--- src/rtl/alu_pkg.sv ---
// Shared opcode constants, FSM state type and command record for the ALU issue controller.
package alu_pkg;

   localparam logic [2:0] OP_ADD = 3'b000;
   localparam logic [2:0] OP_SUB = 3'b001;
   localparam logic [2:0] OP_MUL = 3'b010;
   localparam logic [2:0] OP_AND = 3'b011;
   localparam logic [2:0] OP_XOR = 3'b100;
   localparam logic [2:0] OP_ABS = 3'b101;
   localparam logic [2:0] OP_AVG = 3'b110;
   localparam logic [2:0] OP_MOD = 3'b111;

   typedef enum logic [1:0] {
      StIdle,
      StIssue,
      StWait,
      StHold
   } alu_state_e;

   typedef struct packed {
      logic [2:0] inst;
      logic [7:0] a;
      logic [7:0] b;
   } alu_cmd_t;

endpackage

--- src/rtl/alu_cmd_fifo.sv ---
// Synchronous command FIFO, DEPTH entries of alu_cmd_t, async active-high reset.
module alu_cmd_fifo
   import alu_pkg::*;
#(
   parameter int unsigned DEPTH = 4
) (
   input  logic     clk_i,
   input  logic     rst_i,
   input  logic     push_i,
   input  logic     pop_i,
   input  alu_cmd_t data_i,
   output alu_cmd_t data_o,
   output logic     full_o,
   output logic     empty_o
);

   localparam int unsigned AW = $clog2(DEPTH);

   alu_cmd_t         mem_q [DEPTH];
   logic     [AW:0]  wr_ptr_q;
   logic     [AW:0]  rd_ptr_q;
   logic             do_push;
   logic             do_pop;

   // Extra pointer MSB distinguishes full from empty when the indices match.
   assign full_o  = (wr_ptr_q[AW] != rd_ptr_q[AW]) && (wr_ptr_q[AW-1:0] == rd_ptr_q[AW-1:0]);
   assign empty_o = (wr_ptr_q == rd_ptr_q);
   assign data_o  = mem_q[rd_ptr_q[AW-1:0]];
   assign do_push = push_i && !full_o;
   assign do_pop  = pop_i && !empty_o;

   always_ff @(posedge clk_i or posedge rst_i) begin
      if (rst_i) begin
         wr_ptr_q <= '0;
         rd_ptr_q <= '0;
      end else begin
         if (do_push) wr_ptr_q <= wr_ptr_q + 1'b1;
         if (do_pop)  rd_ptr_q <= rd_ptr_q + 1'b1;
      end
   end

   always_ff @(posedge clk_i) begin
      if (do_push) mem_q[wr_ptr_q[AW-1:0]] <= data_i;
   end

endmodule

--- src/rtl/alu_issue_ctrl.sv ---
// Initiator for the ALU: buffers commands, issues them to the ALU, returns tagged results.
module alu_issue_ctrl
   import alu_pkg::*;
#(
   parameter int unsigned DEPTH   = 4,
   parameter int unsigned ALU_LAT = 1,
   parameter int unsigned TAG_W   = 4
) (
   input  logic             clk_p_i,
   input  logic             reset_p_i,
   input  logic             cmd_valid_i,
   output logic             cmd_ready_o,
   input  logic [2:0]       cmd_inst_i,
   input  logic [7:0]       cmd_a_i,
   input  logic [7:0]       cmd_b_i,
   output logic [2:0]       alu_inst_o,
   output logic [7:0]       alu_a_o,
   output logic [7:0]       alu_b_o,
   input  logic [15:0]      alu_data_i,
   output logic             res_valid_o,
   input  logic             res_ready_i,
   output logic [15:0]      res_data_o,
   output logic [TAG_W-1:0] res_tag_o,
   output logic             res_err_o,
   output logic             busy_o
);

   localparam int unsigned CntW = (ALU_LAT > 1) ? $clog2(ALU_LAT) : 1;

   alu_state_e        state_q;
   logic [CntW-1:0]   cnt_q;
   logic [2:0]        inst_q;
   logic [7:0]        a_q;
   logic [7:0]        b_q;
   logic [15:0]       data_q;
   logic              err_q;
   logic              valid_q;
   logic [TAG_W-1:0]  tag_q;

   alu_cmd_t          cmd_in;
   alu_cmd_t          fifo_head;
   logic              fifo_full;
   logic              fifo_empty;
   logic              fifo_pop;

   assign cmd_in   = '{inst: cmd_inst_i, a: cmd_a_i, b: cmd_b_i};
   assign fifo_pop = (state_q == StIdle) && !fifo_empty;

   alu_cmd_fifo #(
      .DEPTH (DEPTH)
   ) u_fifo (
      .clk_i   (clk_p_i),
      .rst_i   (reset_p_i),
      .push_i  (cmd_valid_i),
      .pop_i   (fifo_pop),
      .data_i  (cmd_in),
      .data_o  (fifo_head),
      .full_o  (fifo_full),
      .empty_o (fifo_empty)
   );

   always_ff @(posedge clk_p_i or posedge reset_p_i) begin
      if (reset_p_i) begin
         state_q <= StIdle;
         cnt_q   <= '0;
         inst_q  <= '0;
         a_q     <= '0;
         b_q     <= '0;
         data_q  <= '0;
         err_q   <= 1'b0;
         valid_q <= 1'b0;
         tag_q   <= '0;
      end else begin
         unique case (state_q)
            StIdle: begin
               if (fifo_pop) begin
                  inst_q  <= fifo_head.inst;
                  a_q     <= fifo_head.a;
                  b_q     <= fifo_head.b;
                  state_q <= StIssue;
               end
            end
            StIssue: begin
               // Modulo by zero never reaches the ALU result path.
               if (inst_q == OP_MOD && a_q == 8'h00) begin
                  data_q  <= 16'h0000;
                  err_q   <= 1'b1;
                  valid_q <= 1'b1;
                  state_q <= StHold;
               end else begin
                  cnt_q   <= CntW'(ALU_LAT - 1);
                  state_q <= StWait;
               end
            end
            StWait: begin
               if (cnt_q == '0) begin
                  data_q  <= alu_data_i;
                  err_q   <= 1'b0;
                  valid_q <= 1'b1;
                  state_q <= StHold;
               end else begin
                  cnt_q <= cnt_q - 1'b1;
               end
            end
            StHold: begin
               if (res_ready_i) begin
                  valid_q <= 1'b0;
                  tag_q   <= tag_q + 1'b1;
                  state_q <= StIdle;
               end
            end
            default: state_q <= StIdle;
         endcase
      end
   end

   assign cmd_ready_o = !fifo_full;
   assign busy_o      = (state_q != StIdle) || !fifo_empty;
   assign alu_inst_o  = inst_q;
   assign alu_a_o     = a_q;
   assign alu_b_o     = b_q;
   assign res_valid_o = valid_q;
   assign res_data_o  = data_q;
   assign res_tag_o   = tag_q;
   assign res_err_o   = err_q;

endmodule

--- config.mk ---
export PLATFORM = asap7
export DESIGN_NAME = alu_issue_ctrl
export DESIGN_NICKNAME = d
export VERILOG_FILES = /design/src/rtl/alu_pkg.sv /design/src/rtl/alu_cmd_fifo.sv /design/src/rtl/alu_issue_ctrl.sv
export SDC_FILE = /design/constraint.sdc
export NUM_CORES = 1
export LEC_CHECK = 0
export ABC_AREA = 0
export BUFFER_PORTS_ARGS = -buffer_cell BUFx2_ASAP7_75t_R
export CAP_MARGIN = 15
export CELL_PAD_IN_SITES_DETAIL_PLACEMENT = 0
export CELL_PAD_IN_SITES_GLOBAL_PLACEMENT = 2
export CORE_MARGIN = 2.5
export CORE_UTILIZATION = 42
export CORNER = TC
export DETAILED_ROUTE_END_ITERATION = 16
export GPL_ROUTABILITY_DRIVEN = 0
export GPL_TIMING_DRIVEN = 1
export PLACE_DENSITY_LB_ADDON = 0.05
export SYNTH_ARGS = -nofsm -noshare
export SYNTH_HDL_FRONTEND = slang
export SYNTH_SLANG_ARGS = --single-unit
--- constraint.sdc ---
# times in ps, capacitances in fF
create_clock -name clk_p_i -period 630 [get_ports clk_p_i]
set_input_delay 189 -clock clk_p_i [delete_from_list [all_inputs] [get_ports clk_p_i]]
set_output_delay 189 -clock clk_p_i [all_outputs]
set_load 1 [all_outputs]
==> metrics.yaml, run 1 <==
detailed_routing:
  vias_per_cell: 6.68
  drt-pass1-iter-count: 2
  ant_nets: 0
  post_drt_wl_per_cell_um: 2.13
  routed_wl_um: 1780
  via_count: 5577
  route.detailed.drc: 0
  drtIter0Drc: 71
critical_path:
  startpoint_type: "flop"
  crit_chain: "XOR2x2 -> OR4x1 -> BUFx2"
  crit_path_max_incr_delay_ps: 133
  timing.critical_path.buf_inv: 1
  critPathRequiredTime_ps: 441
  cp.arrival_ps: 347
  worstSetupPathType: "reg2out"
  endpoint_kind: "output port"
  worstPathMaxFanout: 24
  path_delay_family: "flip-flops"
  worst_path_max_delay_cell: "DFFASRHQNx1"
  ff2ff_setup_slack_ps: 196
flow_run:
  maxCapViolations: 0
timing:
  setup_tns_ps: 0
  fmax_mhz: 1870
  period_share: 0.851
  fin_crit_ps: 536
  hold_slack_ps: 65.2
  rsz0062_at_grt: "false"
  finClkSkew_ps: 5.20
  relSlewSlack: 0.283
  timing.final.hold_violations: 0
  setup_viol: 0
  slew_violations: 0
  tightest_slew_ps: 229
pwr:
  power_frac_clock: 0.189
  power_density_nw_per_um2: 13700
  p_int_mw: 0.878
  power.switching_mw: 0.444
  swShare: 0.336
  cellLeakagePower_nw: 71.5
  p_seq_frac: 0.387
  ir_worst_vdd_mv: 3.10
  comb_power_share: 0.425
  finalPower_mw: 1.32
global_routing:
  grt_pass1_wl_um: 2690
  grt_pass1_vias: 4985
  grt_max_degree: 79
  grt_overflow_total: 0
  track_usage: 0.0584
cts:
  clk_path_buf_depth: 2
  clk_transition_reported_paths_ps: 14
  cts_hold_buf: 0
  htree_levels: 4
  clock_latency_ps: 83
  post-cts-setup-buffers: 0
  clock_sinks: 125
  cts_tree: "built"
  postCtsResizedCells: 0
  cts_made_buffers: 17
  root_buffer: "BUFx4"
die:
  fp-row-count: 51
  die_w_um: 19.1
  die_y_um: 19.1
  start_util: 0.433
  dieArea_um2: 365
  num_io_pins: 82
  core_um2: 193
placement:
  portBuffers: 81
  placed_area_um2: 91.2
  place_hpwl_um: 1200
logic_synthesis:
  synth-seq-cells: 125
  netlist_instances: 614
  yosysSeqAreaShare: 0.487
  yosys-top-cells-area: "DFFHQNx1, DFFASRHQNx1, OA21x2"
  synth_largest_area_cell: "DFFHQNx1"
  synth_area_um2: 83.7
  yosys_warnings: 1
  yosysTopAreaCellShare: 0.265
  ys_types: 30
  avgSynthCellArea_um2: 0.136
final_layout:
  fin_nets: 759
  fin_area_um2: 96.4
  final_cell_mix: "INVx1, BUFx2, OA21x2, DFFHQNx1, NAND2x1"
  layout_commonest_cell: "INVx1"
  area_delta_synth_final_pct: 15.2
  num_antenna_cells: 0
  fillers: 1059
  drive_gt1_frac: 0.348
run_status:
  status: "completed"
hold_path:
  hold_path.class: "reg2reg"
cells by family after synthesis:
kind of cell,count (synthesis),share of synthesized area
AND/OR/NAND/NOR,165,0.176
AO/OA/AOI/OAI,161,0.213
buffers and inverters,149,0.0983
flip-flops,125,0.487
XOR/XNOR,13,0.0253
other,1,0.000523
state kept, by name, summed over array words and instances (netlist names):
register and count:
alu_a_o 8, alu_b_o 8, alu_inst_o 3, res_data_o 16
res_err_o 1, res_tag_o 4, res_valid_o 1, state_q 2
u_fifo.mem_q 76, u_fifo.rd_ptr_q 3, u_fifo.wr_ptr_q 3
power groups by stage:
stage	sequential [mW]	combinational [mW]	clock, mW
2_1_floorplan	0.496	0.514	0
3_3_place_gp	0.518	0.561	0
3_5_place_dp	0.519	0.566	0
4_1_cts	0.512	0.568	0.253
5_1_grt	0.518	0.595	0.261
6_report	0.511	0.561	0.249
worst min-delay path, delay by kind of cell, from the launching register on:
family | cells | cell delay [ps]
AO/OA/AOI/OAI | 1 | 20
buffers and inverters | 1 | 10
flip-flops | 1 | 48
per-stage QoR:
step           worst slack [ps]  cells   util
2_1_floorplan               285    662      -
3_3_place_gp                179    803  0.472
3_5_place_dp                175    803  0.472
4_1_cts                    90.1    835  0.499
5_1_grt                    81.4    835  0.499
6_report                   94.0    835  0.499
final timing paths:
path,cells after the start,endpoint,start
max,3,busy_o,u_fifo.rd_ptr_q[0]
min,2,u_fifo.mem_q[3][10],u_fifo.mem_q[3][10]
max reg2reg,4,u_fifo.mem_q[2][7],u_fifo.rd_ptr_q[0]
min reg2reg,2,u_fifo.mem_q[3][10],u_fifo.mem_q[3][10]
max in group asynchronous,2,res_data_o[11],reset_p_i
min in group asynchronous,2,alu_b_o[4],reset_p_i
routing by layer:
layer	vias up	global-route usage	routed length (um)	share of wire
M1	2201	-	-	-
M2	3108	0.145	833	0.47
M3	228	0.103	767	0.43
M4	40	0.0209	121	0.068
M5	0	0.0173	55	0.031
M6	0	0	0	0
M7	-	0	0	0
area by class of cell:
type                            count  area, um2  area share
Sequential cell                   125       40.7       0.423
Multi-Input combinational cell    339       34.7       0.360
Timing Repair Buffer               82       5.99      0.0622
Inverter                          106       4.67      0.0484
Clock buffer                       24       4.58      0.0475
Tap cell                          102       2.97      0.0309
Tie cell                           49       2.14      0.0222
Clock inverter                      8      0.627     0.00650
synthesized netlist by cell type:
cell and n:
INVx1 105, DFFHQNx1 76, OA21x2 76, NAND2x1 64, OR3x1 61, DFFASRHQNx1 49, OA211x2 38, BUFx2 33
AND3x1 23, AO21x1 19, AO32x1 18, XNOR2x2 6, AND2x2 5, XOR2x2 5, AO31x2 4, BUFx3 4
BUFx6f 4, OAI21x1 3, OR4x1 3, AND4x1 2, BUFx4f 2, NAND3x1 2, NOR2x1 2, NOR2x2 2
OA31x2 2, XNOR2x1 2, AO22x1 1, INVx2 1, OR2x2 1, TIEHIx1 1
Note: power is estimated with default switching activity, not from simulation.
==> run 2, diff against run 1 <==
- CORE_UTILIZATION: 42 -> 39
- clock period: 630 -> 580 ps (I/O delays scaled with it)
==> run 2 against run 1 <==
Against the previous run:
- global-route usage hardly changed
- cell count grew 0.96%
- clock power is 6% higher
- die area rose by 5.7%
- largest power group unchanged
==> metrics.yaml, run 2 (synthesis results as in run 1) <==
critical_path:
  worstPathMaxFanout: 22  # was 24
  critPathRequiredTime_ps: 406  # was 441 ps
  endpoint_kind: "output port"  # unchanged
  worstSetupPathType: "reg2out"  # unchanged
  startpoint_type: "flop"  # unchanged
  startpoint: "state_q[0]"  # was u_fifo.rd_ptr_q[0]
  reg2reg_from: "u_fifo.wr_ptr_q[1]"  # was u_fifo.rd_ptr_q[0]
  reg2reg_depth: 4  # unchanged
  cp.arrival_ps: 311  # was 347 ps
global_routing:
  track_usage: 0.0580  # was 0.0584
  grt_pass1_wl_um: 2830  # was 2690 um
  grt_overflow_total: 0  # unchanged
  grt_pass1_vias: 5005  # was 4985
  grt_max_degree: 79  # unchanged
final_layout:
  drive_gt1_frac: 0.351  # was 0.348
  area_delta_synth_final_pct: 15.6  # was 15.2%
  num_antenna_cells: 0  # unchanged
  largest_reg_flops: 76  # unchanged
  layout_commonest_cell: "INVx1"  # unchanged
  fin_nets: 763  # was 759
  fin_cells: 843  # was 835
  final_cell_mix: "INVx1, BUFx2, OA21x2, DFFHQNx1, NAND2x1"  # unchanged
detailed_routing:
  routed_wl_um: 1870  # was 1780 um
  ant_nets: 0  # unchanged
  drtIter0Drc: 89  # was 71
  route.detailed.drc: 0  # unchanged
  post_drt_wl_per_cell_um: 2.22  # was 2.13 um
  vias_per_cell: 6.73  # was 6.68
  drt-pass1-iter-count: 4  # was 2
  via_count: 5674  # was 5577
cts:
  cts_tree: "built"  # unchanged
  clock_sinks: 125  # unchanged
  htree_levels: 4  # unchanged
  clk_path_buf_depth: 2  # unchanged
  cts_hold_buf: 0  # unchanged
  clock_latency_ps: 83  # about the same
  clk_transition_reported_paths_ps: 14  # about the same
  cts_made_buffers: 17  # unchanged
  post-cts-setup-buffers: 0  # unchanged
  postCtsResizedCells: 0  # unchanged
  root_buffer: "BUFx4"  # unchanged
pwr:
  cellLeakagePower_nw: 71.6  # was 71.5 nW
  ir_worst_vdd_mv: 3.13  # was 3.10 mV
  power_density_nw_per_um2: 14900  # was 13700 nW/um2
timing:
  tightest_slew_ps: 232  # was 229 ps
  finClkSkew_ps: 4.86  # was 5.20 ps
  period_share: 0.836
  rsz0062_at_grt: "false"  # unchanged
  relSlewSlack: 0.275  # was 0.283
  slew_violations: 0  # unchanged
  fin_ws_ps: 95.0  # was 94.0 ps
  setup_tns_ps: 0  # unchanged
  fmax_mhz: 2060
  hold_slack_ps: 65.2  # about the same
  setup_viol: 0  # unchanged
  timing.final.hold_violations: 0  # unchanged
  fin_crit_ps: 485
die:
  num_io_pins: 82  # unchanged
  dieArea_um2: 386  # was 365 um2
  start_util: 0.401  # was 0.433
  die_y_um: 19.6  # was 19.1 um
  die_w_um: 19.6  # was 19.1 um
  core_um2: 209  # was 193 um2
  fp-row-count: 53  # was 51
flow_run:
  maxCapViolations: 0  # unchanged
placement:
  place_ws_ps: 163  # was 175 ps
  place_hpwl_um: 1270  # was 1200 um
  dpl.cell_count: 811  # was 803
  portBuffers: 81  # unchanged
run_status:
  status: "completed"  # unchanged
hold_path:
  min_from: "u_fifo.mem_q[3][1]"  # was u_fifo.mem_q[3][10]
  hold_path.class: "reg2reg"  # unchanged
  holdPathStages: 2  # unchanged
-- run 2: cell count changes in the layout (fill, tap and decap cells not counted) --
| cell | before | now |
|---|---|---|
| BUFx8 | 3 | 4 |
| INVx5 | 0 | 1 |
| INVx4 | 3 | 1 |
| BUFx3 | 1 | 5 |
| INVx3 | 5 | 7 |
| BUFx10 | 19 | 17 |
-- run 2: path summary, 6_finish.rpt --
check | end | slack, ps
min in group asynchronous | res_data_o[7] | 140
hold reg to reg | u_fifo.mem_q[3][1] | 65
max in group asynchronous | alu_inst_o[1] | 390
setup / recovery | busy_o | 95
hold / removal | u_fifo.mem_q[3][1] | 65
setup reg to reg | u_fifo.wr_ptr_q[2] | 226
-- run 2: area by class of cell --
class / count / area, um2
fill: 1153 / 112
sequential: 125 / 40.7
multi-input combinational: 339 / 34.7
timing repair buffer: 86 / 6.34
inverter: 106 / 4.67
clock buffer: 23 / 4.34
tap: 106 / 3.09
tie: 49 / 2.14
clock inverter: 9 / 0.700
-- run 2: per-stage QoR --
stage                     power, mW   util  cell area [um2]
after global routing           1.49  0.464             96.7
after CTS                      1.45  0.464             96.7
after floorplan                1.10      -             85.8
after global placement         1.18  0.439             91.7
after detailed placement       1.19  0.439             91.7
final                          1.44  0.464             96.7
-- run 2: worst max-delay path: stages, from the launching register on --
cell and delay (ps):
DFFASRHQNx1 114, NAND2x1 39, OR4x1 48, BUFx2 25
-- run 2: per-layer routing --
metal / global-route usage / up-vias / wire length, um / part of all wire
M4: 0.0242 / 37 / 150 / 0.080
M5: 0.0144 / 0 / 41 / 0.022
M7: 0 / - / 0 / 0
M2: 0.143 / 3202 / 861 / 0.46
M3: 0.102 / 225 / 819 / 0.44
M1: - / 2210 / - / -
M6: 0 / 0 / 0 / 0
-- run 2: power breakdown --
part           total (mW)  internal, mW  switching [mW]
combinational       0.623         0.316           0.307
clock               0.265         0.158           0.107
sequential          0.549         0.474          0.0746
